[src/rtl/rvga_mem_arbiter.sv]
// Round-robin arbiter sharing one cacheline-wide memory port between the
// instruction-fetch (read-only) and load/store requesters, one transaction in flight.
module rvga_mem_arbiter #(
  parameter int unsigned ADDR_WIDTH = 32,
  parameter int unsigned LINE_WIDTH = 128
) (
  input  logic                  clk_i,
  input  logic                  reset_i,
  input  logic                  i_req_v_i,
  input  logic [ADDR_WIDTH-1:0] i_addr_i,
  output logic                  i_ready_o,
  output logic                  i_resp_v_o,
  output logic [LINE_WIDTH-1:0] i_resp_data_o,
  input  logic                  d_req_v_i,
  input  logic                  d_we_i,
  input  logic [ADDR_WIDTH-1:0] d_addr_i,
  input  logic [LINE_WIDTH-1:0] d_wdata_i,
  output logic                  d_ready_o,
  output logic                  d_resp_v_o,
  output logic [LINE_WIDTH-1:0] d_resp_data_o,
  output logic                  mem_req_v_o,
  output logic                  mem_we_o,
  output logic [ADDR_WIDTH-1:0] mem_addr_o,
  output logic [LINE_WIDTH-1:0] mem_wdata_o,
  input  logic                  mem_ready_i,
  input  logic                  mem_resp_v_i,
  input  logic [LINE_WIDTH-1:0] mem_rdata_i
);

  localparam logic [ADDR_WIDTH-1:0] AddrMask = ~ADDR_WIDTH'(LINE_WIDTH / 8 - 1);
  localparam logic OwnI = 1'b0;
  localparam logic OwnD = 1'b1;

  typedef enum logic [1:0] {StIdle, StIssue, StWait, StResp} state_e;

  state_e                state_q, state_d;
  logic                  owner_q, owner_d;
  logic                  last_grant_q, last_grant_d;
  logic                  we_q, we_d;
  logic [ADDR_WIDTH-1:0] addr_q, addr_d;
  logic [LINE_WIDTH-1:0] wdata_q, wdata_d;
  logic [LINE_WIDTH-1:0] i_rdata_q, i_rdata_d;
  logic [LINE_WIDTH-1:0] d_rdata_q, d_rdata_d;
  logic                  grant_i, grant_d;

  always_comb begin
    state_d      = state_q;
    owner_d      = owner_q;
    last_grant_d = last_grant_q;
    we_d         = we_q;
    addr_d       = addr_q;
    wdata_d      = wdata_q;
    i_rdata_d    = i_rdata_q;
    d_rdata_d    = d_rdata_q;
    grant_i      = 1'b0;
    grant_d      = 1'b0;
    i_ready_o    = 1'b0;
    d_ready_o    = 1'b0;
    mem_req_v_o  = 1'b0;
    i_resp_v_o   = 1'b0;
    d_resp_v_o   = 1'b0;

    unique case (state_q)
      StIdle: begin
        // On a tie the port that did not win last contention gets the slot.
        if (!reset_i) begin
          if (i_req_v_i && (!d_req_v_i || last_grant_q == OwnD)) begin
            grant_i = 1'b1;
          end else if (d_req_v_i) begin
            grant_d = 1'b1;
          end
        end
        if (grant_i) begin
          i_ready_o = 1'b1;
          owner_d   = OwnI;
          we_d      = 1'b0;
          addr_d    = i_addr_i & AddrMask;
          state_d   = StIssue;
          if (d_req_v_i) begin
            last_grant_d = OwnI;
          end
        end else if (grant_d) begin
          d_ready_o = 1'b1;
          owner_d   = OwnD;
          we_d      = d_we_i;
          addr_d    = d_addr_i & AddrMask;
          wdata_d   = d_wdata_i;
          state_d   = StIssue;
          if (i_req_v_i) begin
            last_grant_d = OwnD;
          end
        end
      end
      StIssue: begin
        mem_req_v_o = 1'b1;
        if (mem_ready_i) begin
          state_d = StWait;
        end
      end
      StWait: begin
        if (mem_resp_v_i) begin
          if (owner_q == OwnI) begin
            i_rdata_d = mem_rdata_i;
          end else begin
            d_rdata_d = mem_rdata_i;
          end
          state_d = StResp;
        end
      end
      StResp: begin
        i_resp_v_o = (owner_q == OwnI);
        d_resp_v_o = (owner_q == OwnD);
        state_d    = StIdle;
      end
      default: state_d = StIdle;
    endcase
  end

  always_ff @(posedge clk_i) begin
    if (reset_i) begin
      state_q      <= StIdle;
      owner_q      <= OwnI;
      last_grant_q <= OwnD;
      we_q         <= 1'b0;
      addr_q       <= '0;
      wdata_q      <= '0;
      i_rdata_q    <= '0;
      d_rdata_q    <= '0;
    end else begin
      state_q      <= state_d;
      owner_q      <= owner_d;
      last_grant_q <= last_grant_d;
      we_q         <= we_d;
      addr_q       <= addr_d;
      wdata_q      <= wdata_d;
      i_rdata_q    <= i_rdata_d;
      d_rdata_q    <= d_rdata_d;
    end
  end

  assign mem_we_o      = (state_q == StIssue) && we_q;
  assign mem_addr_o    = addr_q;
  assign mem_wdata_o   = wdata_q;
  assign i_resp_data_o = i_rdata_q;
  assign d_resp_data_o = d_rdata_q;

endmodule

[config.mk]
export PLATFORM = ihp-sg13g2
export DESIGN_NAME = rvga_mem_arbiter
export DESIGN_NICKNAME = d
export VERILOG_FILES = /design/src/rtl/rvga_mem_arbiter.sv
export SDC_FILE = /design/constraint.sdc
export NUM_CORES = 1
export LEC_CHECK = 0
export ABC_AREA = 1
export BUFFER_PORTS_ARGS = -buffer_cell sg13g2_buf_2
export CAP_MARGIN = 40
export CORE_AREA = 24 24 316 319
export DETAILED_ROUTE_END_ITERATION = 8
export DIE_AREA = 0 0 340 343
export MAX_ROUTING_LAYER = Metal4
export PLACE_DENSITY = 0.71
export SETUP_SLACK_MARGIN = 0.4
export SYNTH_ARGS = -nofsm -noshare
export SYNTH_HDL_FRONTEND = slang
export SYNTH_SLANG_ARGS = --single-unit
export TNS_END_PERCENT = 100
[constraint.sdc]
create_clock -name clk_i -period 1.6 [get_ports clk_i]
set_input_delay 0.32 -clock clk_i [delete_from_list [all_inputs] [get_ports clk_i]]
set_output_delay 0.32 -clock clk_i [all_outputs]
set_load 0.01 [all_outputs]
==> impl_table.tex, run 1 <==
\begin{tabular}{lr}
\hline
Metric & Value \\
\hline
\multicolumn{2}{l}{\textbf{Status}} \\
\quad Run status & complete, no violations \\
\multicolumn{2}{l}{\textbf{Power and ir drop}} \\
\quad LEAKAGE & $\sim$2600 nW \\
\quad Worst vdd rail ir drop & 0.0143 V \\
\quad Areal power density over the cells & 585 nW/µm² \\
\multicolumn{2}{l}{\textbf{Critical path}} \\
\quad Data arrival at the endpoint of the critical path & just over 900 ps \\
\quad CP endpoint kind & output port \\
\quad Required time reported for the critical path endpoint & about 1300 ps \\
\quad Max Fanout on Critical Path & 4 \\
\quad Type of origin of the critical path & register \\
\quad Kind of critical path & register to output port \\
\multicolumn{2}{l}{\textbf{GRT}} \\
\quad Largest net degree at the start of global routing & 9 \\
\quad Wire length of the first global-routing pass & roughly 130 mm \\
\quad All-layer global routing usage & 14.3\% \\
\quad Overflow after GRT & 0 \\
\quad Vias in the first global route & 17200 \\
\quad Antenna violations before repair & 0 \\
\multicolumn{2}{l}{\textbf{Timing}} \\
\quad Setup repair after global routing missed its margin & yes \\
\quad Clock Skews & 19.5 ps \\
\quad Worst Tran Pin Value & 217 ps \\
\quad Top achievable clock speed & 0.815 GHz \\
\quad Remaining max-slew budget at the tightest pin & between 90 and 100\% \\
\quad Setup WS post-layout & 374 ps \\
\quad Setup TNS & 0 ps \\
\quad Max-slew violation count & 0 \\
\quad Period utilisation layout & 76.6\% \\
\quad Hold Vio Cnt, Final & 0 \\
\quad Final min period & 1230 ps \\
\quad Finish-stage setup viols & 0 \\
\quad Pins over their fanout limit & 0 \\
\multicolumn{2}{l}{\textbf{Floorplanning}} \\
\quad Die Y-Extent & 343 µm \\
\quad Floorplan Core Area & 84900 µm² \\
\quad Die Area & 117000 µm² \\
\quad Chip Width & 340 µm \\
\quad Initial standard-cell utilization of the core & 39.7\% \\
\quad Number of rows in the core area & 77 \\
\quad I/O pin count & 749 \\
\quad Count of inserted tapcells & 0 \\
\multicolumn{2}{l}{\textbf{Routing}} \\
\quad DRC errors left & 0 \\
\quad Total via count in the routed design & 16900 \\
\quad DR iter-0 viols & 911 \\
\quad Total wire length after detailed routing & 97.1 mm \\
\quad Detailed-router iteration count before antenna repair & 5 \\
\quad Via density per instance & $\sim$5.1 \\
\quad Post-DR wirelength/cell & 29.0 µm \\
\quad Post-DRT Antenna Nets & 0 \\
\multicolumn{2}{l}{\textbf{Clocking}} \\
\quad Number of buffers inserted by hold repair at cts & 0 \\
\quad Worst-skew pair later-pin latency & 300 ps \\
\quad Maximum buffer depth of the clock tree & 3 \\
\quad Inserted Clock Buffers & 62 \\
\quad CTS Sinks & 417 \\
\quad \# H-tree levels & 3 \\
\quad CTS root buffer & sg13g2\_buf\_16 \\
\quad Clock-pin slew of the registers on the worst-case setup and hold paths & $\sim$30 ps \\
\quad Clock tree from TritonCTS & built \\
\multicolumn{2}{l}{\textbf{Finish}} \\
\quad Fraction of final layout cells with drive strength greater than 1 & 28.9\% \\
\quad Antenna diodes & 0 \\
\quad Synth-to-layout area growth & 42.2\% \\
\quad Fin area & approximately 48000 µm² \\
\quad Number of nets at the end of the flow & 3668 \\
\multicolumn{2}{l}{\textbf{Placement}} \\
\quad Worst-case setup slack after placement & 25.1 ps \\
\quad Port-buffer cells & 736 \\
\quad Weighted congestion at the end of routability-driven global placement & 0.815 \\
\quad Post-DP HPWL & 80.8 mm \\
\quad Placed Instance Area & 43700 µm² \\
\multicolumn{2}{l}{\textbf{Synthesis}} \\
\quad Largest area contributor in the synthesized netlist & sg13g2\_dfrbpq\_1 \\
\quad Mean cell area of the mapped netlist & 17.1 µm² \\
\quad Number of synthesized register bits & 417 \\
\quad Predominant post-synthesis flop cell & sg13g2\_dfrbpq\_1 \\
\quad Fraction of synthesized cell area taken by the top area cell type & 60.6\% \\
\quad Yosys warning count & 1 \\
\quad Mapped Area & $\sim$34000 µm² \\
\quad Netlist cell types & 23 \\
\quad Sequential-to-total area share from yosys stat & roughly three fifths \\
\quad Largest cells by area after synthesis & sg13g2\_dfrbpq\_1, sg13g2\_o21ai\_1, sg13g2\_a21oi\_1, sg13g2\_inv\_1, sg13g2\_nand3\_1 \\
\quad Number of instances in the synthesized netlist & a little under 2000 \\
\multicolumn{2}{l}{\textbf{Flow run}} \\
\quad Max capacitance violation total & 0 \\
\multicolumn{2}{l}{\textbf{Min path}} \\
\quad Worst min path class & primary input to register \\
\hline
\end{tabular}
[per-stage QoR]
stage               cells  hold WS [ps]  util (%)  total power, mW
global route         3344           125      56.5             28.9
CTS                  3332           144      55.4             27.9
global placement     3247           274      51.4             18.6
detailed placement   3251           277      51.5             18.7
finish               3344           197      56.5             28.1
floorplan            2388           271         -             17.2
[cells by family (layout without fill, tap and decap cells)]
| kind of cell | after synthesis | in the layout | synth area share (%) |
|---|---|---|---|
| DFF | 417 | 417 | 60.6 |
| buffers and inverters | 574 | 1530 | 13.2 |
| other | 2 | 421 | 0.0430 |
| AOI/OAI and AO/OA | 675 | 675 | 18.2 |
| and+or+nand+nor | 301 | 301 | 7.99 |
[state kept, by name, summed over array words and instances (netlist names)]
signal and flops:
i_resp_data_o 128, we_q 1, state_q 2, last_grant_q 1
mem_wdata_o 128, mem_addr_o 28, d_resp_data_o 128, owner_q 1
[path summary, 6_finish.rpt]
check | start | to | slack (ps) | depth (start not counted)
worst min-delay path | d_wdata_i[46] | mem_wdata_o[46] | 200 | 3
worst max register to register | state_q[1] | d_resp_data_o[71] | 380 | 10
worst max-delay path | state_q[1] | d_ready_o | 370 | 5
worst min register to register | d_resp_data_o[96] | d_resp_data_o[96] | 280 | 2
[report_power, final]
group	switching [mW]	internal, mW	total (mW)
clock	3.13	5.99	9.12
combinational	1.83	1.48	3.31
sequential	0.290	15.3	15.6
[what timing repair did]
item / in CTS / in global routing
setup buffers: 14 / 12
gates resized for setup: 60 / 116
hold endpoints to repair: 0 / 0
setup endpoints to repair: 310 / 192
pin swaps: 8 / 24
[per-layer routing]
layer   vias up  wire length, µm  global-route usage [%]
Metal4        0             1830                   0.106
Metal1     8987                -                       -
Metal3      272            48200                    18.6
Metal5        -                0                       -
Metal2     7673            47100                    23.1
[worst max-delay path: stages, from the launching register on]
cell and delay (ps):
sg13g2_dfrbpq_2 200, sg13g2_nor2_2 70, sg13g2_nor2b_2 120, sg13g2_nand2_2 100, sg13g2_inv_4 50, sg13g2_buf_8 80
[layout by cell type, fill, tap and decap left out]
master / synthesis / final
sg13g2_nor2b_1: 1 / 1
sg13g2_tielo: 1 / 4
sg13g2_o21ai_1: 413 / 413
sg13g2_dfrbpq_1: 417 / 413
sg13g2_inv_2: 1 / 4
sg13g2_nand3_1: 134 / 134
sg13g2_nor3_2: 0 / 1
sg13g2_tiehi: 1 / 417
sg13g2_nor2b_2: 1 / 1
sg13g2_nand3b_1: 27 / 27
sg13g2_buf_16: 0 / 82
sg13g2_nor3_1: 3 / 2
sg13g2_inv_4: 2 / 3
sg13g2_buf_8: 47 / 29
sg13g2_nand2_1: 66 / 65
sg13g2_nand4_1: 2 / 2
sg13g2_nand2_2: 5 / 6
sg13g2_a21oi_1: 262 / 262
sg13g2_nor2_2: 22 / 24
sg13g2_inv_1: 418 / 415
sg13g2_buf_2: 29 / 778
sg13g2_dfrbpq_2: 0 / 4
sg13g2_buf_1: 45 / 183
sg13g2_and2_1: 2 / 2
sg13g2_nor2_1: 38 / 36
sg13g2_buf_4: 32 / 36
[Yosys cell counts, types with 3 or more instances]
cell type        instances
sg13g2_buf_4            32
sg13g2_nand2_1          66
sg13g2_nand3_1         134
sg13g2_nand3b_1         27
sg13g2_dfrbpq_1        417
sg13g2_nor2_2           22
sg13g2_a21oi_1         262
sg13g2_inv_1           418
sg13g2_buf_2            29
sg13g2_buf_8            47
sg13g2_buf_1            45
sg13g2_nor2_1           38
sg13g2_o21ai_1         413
sg13g2_nand2_2           5
sg13g2_nor3_1            3
[final cells by class]
class                      instances  area (µm²)
sequential                       417       20400
timing repair buffer            1042       10300
tie                              421        3060
clock buffer                      66        2990
inverter                         421        2320
fill                            4611       37000
clock inverter                     1        5.44
multi-input combinational        976        8840
(Power assumes the default switching activity.)
==> run 2, diff against run 1 <==
Settings changed: PLACE_DENSITY 0.71 to 0.73.
Clock period 1.6 ns to 1 ns, I/O delays scaled along.
==> impl_table.tex, run 2 (synthesis gave the netlist of run 1 again) <==
\begin{tabular}{lr}
\hline
Metric & Value \\
\hline
\multicolumn{2}{l}{\textbf{Critical path}} \\
\quad Kind of critical path & register to register \\
\quad Max Fanout on Critical Path & 6 (+2) \\
\quad CP endpoint kind & register \\
\quad Max incr delay on CP & 180 ps (-20 ps) \\
\quad Highest-delay cell along the critical path & sg13g2\_dfrbpq\_2 \\
\quad Data arrival at the endpoint of the critical path & 1440 ps (+530 ps) \\
\quad R2R Path Start & state\_q[1] \\
\quad Worst reg-to-reg setup slack & -280 ps (-660 ps) \\
\quad Ordered list of cells on the worst path & buf\_2, nor2\_2, buf\_1, buf\_2, nand2\_2, buf\_1, buf\_1, buf\_2, buf\_8, buf\_8, nand3b\_1, nand2\_1, nor2\_1 \\
\quad Type of origin of the critical path & register \\
\quad Buf+Inv Stages, Crit Path & 8 (+6) \\
\quad Logic depth of the worst register-to-register path & 13 (+3) \\
\quad Gate family responsible for the most delay along the worst path & buffers and inverters \\
\quad End of the worst register-to-register path & mem\_addr\_o[23] \\
\quad Required time reported for the critical path endpoint & 1170 ps (-110 ps) \\
\multicolumn{2}{l}{\textbf{Power and ir drop}} \\
\quad Worst vdd rail ir drop & 0.0173 V (+21\%) \\
\quad Areal power density over the cells & 884 nW/µm² (+51\%) \\
\quad LEAKAGE & 2510 nW (-4.8\%) \\
\quad Final Power & 46.3 mW (+65\%) \\
\multicolumn{2}{l}{\textbf{Finish}} \\
\quad Fraction of final layout cells with drive strength greater than 1 & 33.1\% (+4.1 points) \\
\quad Most frequent cells in the layout & sg13g2\_buf\_2, sg13g2\_tiehi, sg13g2\_inv\_1, sg13g2\_dfrbpq\_1, sg13g2\_o21ai\_1 \\
\quad Number of non-filler instances in the completed layout & 3436 (+2.8\%) \\
\quad Synth-to-layout area growth & 55.2\% \\
\quad Commonest non-fill, non-tap cell in the layout & sg13g2\_buf\_2 \\
\quad Number of nets at the end of the flow & 3759 (+2.5\%) \\
\multicolumn{2}{l}{\textbf{Clocking}} \\
\quad CTS Sinks & 417 (unchanged) \\
\quad Worst-skew pair later-pin latency & 290 ps (about the same) \\
\quad Clock-pin slew of the registers on the worst-case setup and hold paths & 30 ps (about the same) \\
\quad Clock tree from TritonCTS & built \\
\quad Maximum buffer depth of the clock tree & 3 (unchanged) \\
\quad Inserted Clock Buffers & 62 (unchanged) \\
\quad \# H-tree levels & 3 (unchanged) \\
\quad Number of buffers inserted by hold repair at cts & 0 (unchanged) \\
\quad CTS root buffer & sg13g2\_buf\_16 \\
\multicolumn{2}{l}{\textbf{Timing}} \\
\quad Clock Skews & 4.03 ps (-15.5 ps) \\
\quad Worst hold-check slack & 82.7 ps (-114 ps) \\
\quad Worst Tran Pin Value & 228 ps (+11.5 ps) \\
\quad Max-slew violation count & 0 (unchanged) \\
\quad Finish-stage setup viols & 409 (+409) \\
\quad Setup TNS & -45220 ps (-45220 ps) \\
\quad Hold Vio Cnt, Final & 0 (unchanged) \\
\quad Setup WS post-layout & -277 ps (-650 ps) \\
\quad Setup repair after global routing missed its margin & yes \\
\quad Pins over their fanout limit & 0 (unchanged) \\
\quad Period utilisation layout & 128\% \\
\quad Final min period & 1280 ps \\
\quad Top achievable clock speed & $\sim$0.78 GHz \\
\quad Remaining max-slew budget at the tightest pin & 90.9\% (-0.46 points) \\
\multicolumn{2}{l}{\textbf{Routing}} \\
\quad Length of routed Metal4 wiring & 3.55 mm (+94\%) \\
\quad Post-DRT Antenna Nets & 0 (unchanged) \\
\quad Total via count in the routed design & 18000 (+6.0\%) \\
\quad Metal3 Wirelength & 49.7 mm (+3.2\%) \\
\quad Total wire length after detailed routing & 106 mm (+9.3\%) \\
\quad Metal2 layer wirelength in the final routing & 52.9 mm (+12\%) \\
\quad Via density per instance & 5.23 (+3.2\%) \\
\quad Detailed-router iteration count before antenna repair & 5 (unchanged) \\
\quad Post-DR wirelength/cell & 30.9 µm (+6.4\%) \\
\quad DR iter-0 viols & 1186 (+30\%) \\
\quad DRC errors left & 0 (unchanged) \\
\multicolumn{2}{l}{\textbf{Floorplanning}} \\
\quad Number of rows in the core area & 77 (unchanged) \\
\quad Count of inserted tapcells & 0 (unchanged) \\
\quad Chip Width & 340 µm (unchanged) \\
\quad Initial standard-cell utilization of the core & 39.7\% (unchanged) \\
\quad Die Y-Extent & 343 µm (unchanged) \\
\quad Floorplan Core Area & 84900 µm² (unchanged) \\
\quad I/O pin count & 749 (unchanged) \\
\quad Die Area & 117000 µm² (unchanged) \\
\multicolumn{2}{l}{\textbf{GRT}} \\
\quad Wire length of the first global-routing pass & 145 mm (+7.5\%) \\
\quad All-layer global routing usage & 15.5\% (+1.2 points) \\
\quad Most heavily used metal layer in global routing & Metal2 \\
\quad Vias in the first global route & 17900 (+3.8\%) \\
\quad Grt Metal3 use & 19.2\% (+0.58 points) \\
\quad GRT Metal2 Usage & 25.9\% (+2.8 points) \\
\quad Overflow after GRT & 0 (unchanged) \\
\quad Antenna violations before repair & 1 (+1) \\
\quad Largest net degree at the start of global routing & 9 (unchanged) \\
\quad Fraction of Metal4 tracks used by global routing & 0.288\% (+0.18 points) \\
\multicolumn{2}{l}{\textbf{Status}} \\
\quad Run status & finished, violations left \\
\quad Failing checks & negative setup slack \\
\multicolumn{2}{l}{\textbf{Placement}} \\
\quad Number of placed instances, taps included & 3293 (+1.3\%) \\
\quad Port-buffer cells & 736 (unchanged) \\
\quad Post-DP HPWL & 83.3 mm (+3.1\%) \\
\quad Worst-case setup slack after placement & -266 ps (-291 ps) \\
\quad Weighted congestion at the end of routability-driven global placement & 0.823 (+0.87\%) \\
\multicolumn{2}{l}{\textbf{Min path}} \\
\quad Min-delay src & d\_wdata\_i[112] \\
\quad Min-Delay Endpoint & mem\_wdata\_o[112] \\
\quad Number of cells traversed by the worst hold path & 3 (unchanged) \\
\quad Worst min path class & primary input to register \\
\multicolumn{2}{l}{\textbf{Flow run}} \\
\quad Max capacitance violation total & 0 (unchanged) \\
\hline
\end{tabular}
## run 2: cell types whose count changed in the layout (fill, tap and decap cells not counted), moves of 8 or more
cell            previous run  this run
sg13g2_a21oi_2             0        22
sg13g2_buf_8              29        80
sg13g2_buf_2             778       790
sg13g2_buf_16             82       152
sg13g2_nor2_2             24        32
sg13g2_buf_1             183       141
sg13g2_nor2_1             36        28
sg13g2_a21oi_1           262       240
## run 2: power by group
| part | switching [mW] | internal [mW] | total (mW) |
|---|---|---|---|
| clock network | 5.08 | 9.59 | 14.7 |
| logic | 3.24 | 3.32 | 6.56 |
| registers | 0.489 | 24.5 | 25.0 |
| total | 8.81 | 37.4 | 46.3 |
## run 2: final cells by class
type / instances / area [µm²]
inverters: 421 / 2340
repair buffers: 1133 / 14500
flip-flops and latches: 417 / 20400
diodes: 1 / 5.44
multi-input cells: 976 / 9010
tie cells: 421 / 3060
clock buffers: 66 / 2990
clock inverters: 1 / 5.44
fillers: 4101 / 32600
## run 2: worst reg2reg max path, stage by stage, from the launching register on
cell and delay [ps]:
sg13g2_dfrbpq_2 180, sg13g2_buf_2 80, sg13g2_nor2_2 60, sg13g2_buf_1 70
sg13g2_buf_2 80, sg13g2_nand2_2 70, sg13g2_buf_1 80, sg13g2_buf_1 60
sg13g2_buf_2 90, sg13g2_buf_8 90, sg13g2_buf_8 80, sg13g2_nand3b_1 60
sg13g2_nand2_1 80, sg13g2_nor2_1 70
## run 2: timing repair
item | 4_1_cts | 5_1_grt
endpoints found under the hold margin | 0 | 0
pin swaps | 70 | 74
gates resized for setup | 288 | 83
endpoints found under the setup margin | 835 | 835
setup buffers | 50 | 25
## run 2: routing by layer
metal	share of wire [%]	up-vias
Metal5	0	-
Metal4	3.3	0
Metal3	47	482
Metal2	50	8289
Metal1	-	9185
## run 2: worst max path at each step
stage                      start                 to  slack, ps  cells after the start
finish                state_q[1]     mem_addr_o[23]       -280                     13
global route          state_q[1]     mem_addr_o[23]       -360                     13
CTS                   state_q[1]          d_ready_o       -300                      8
detailed placement    state_q[1]  i_resp_data_o[96]       -270                      9
global placement    mem_resp_v_i  d_resp_data_o[72]       -120                      7
floorplan             state_q[0]     mem_addr_o[11]         70                      9
## run 2: per-stage QoR
| stage | cell area [µm²] | utilization (%) |
|---|---|---|
| final | 52300 | 61.6 |
| after detailed placement | 44800 | 52.7 |
| after global routing | 52300 | 61.6 |
| after global placement | 44800 | 52.7 |
| after floorplan | 37000 | - |
| after CTS | 51300 | 60.4 |
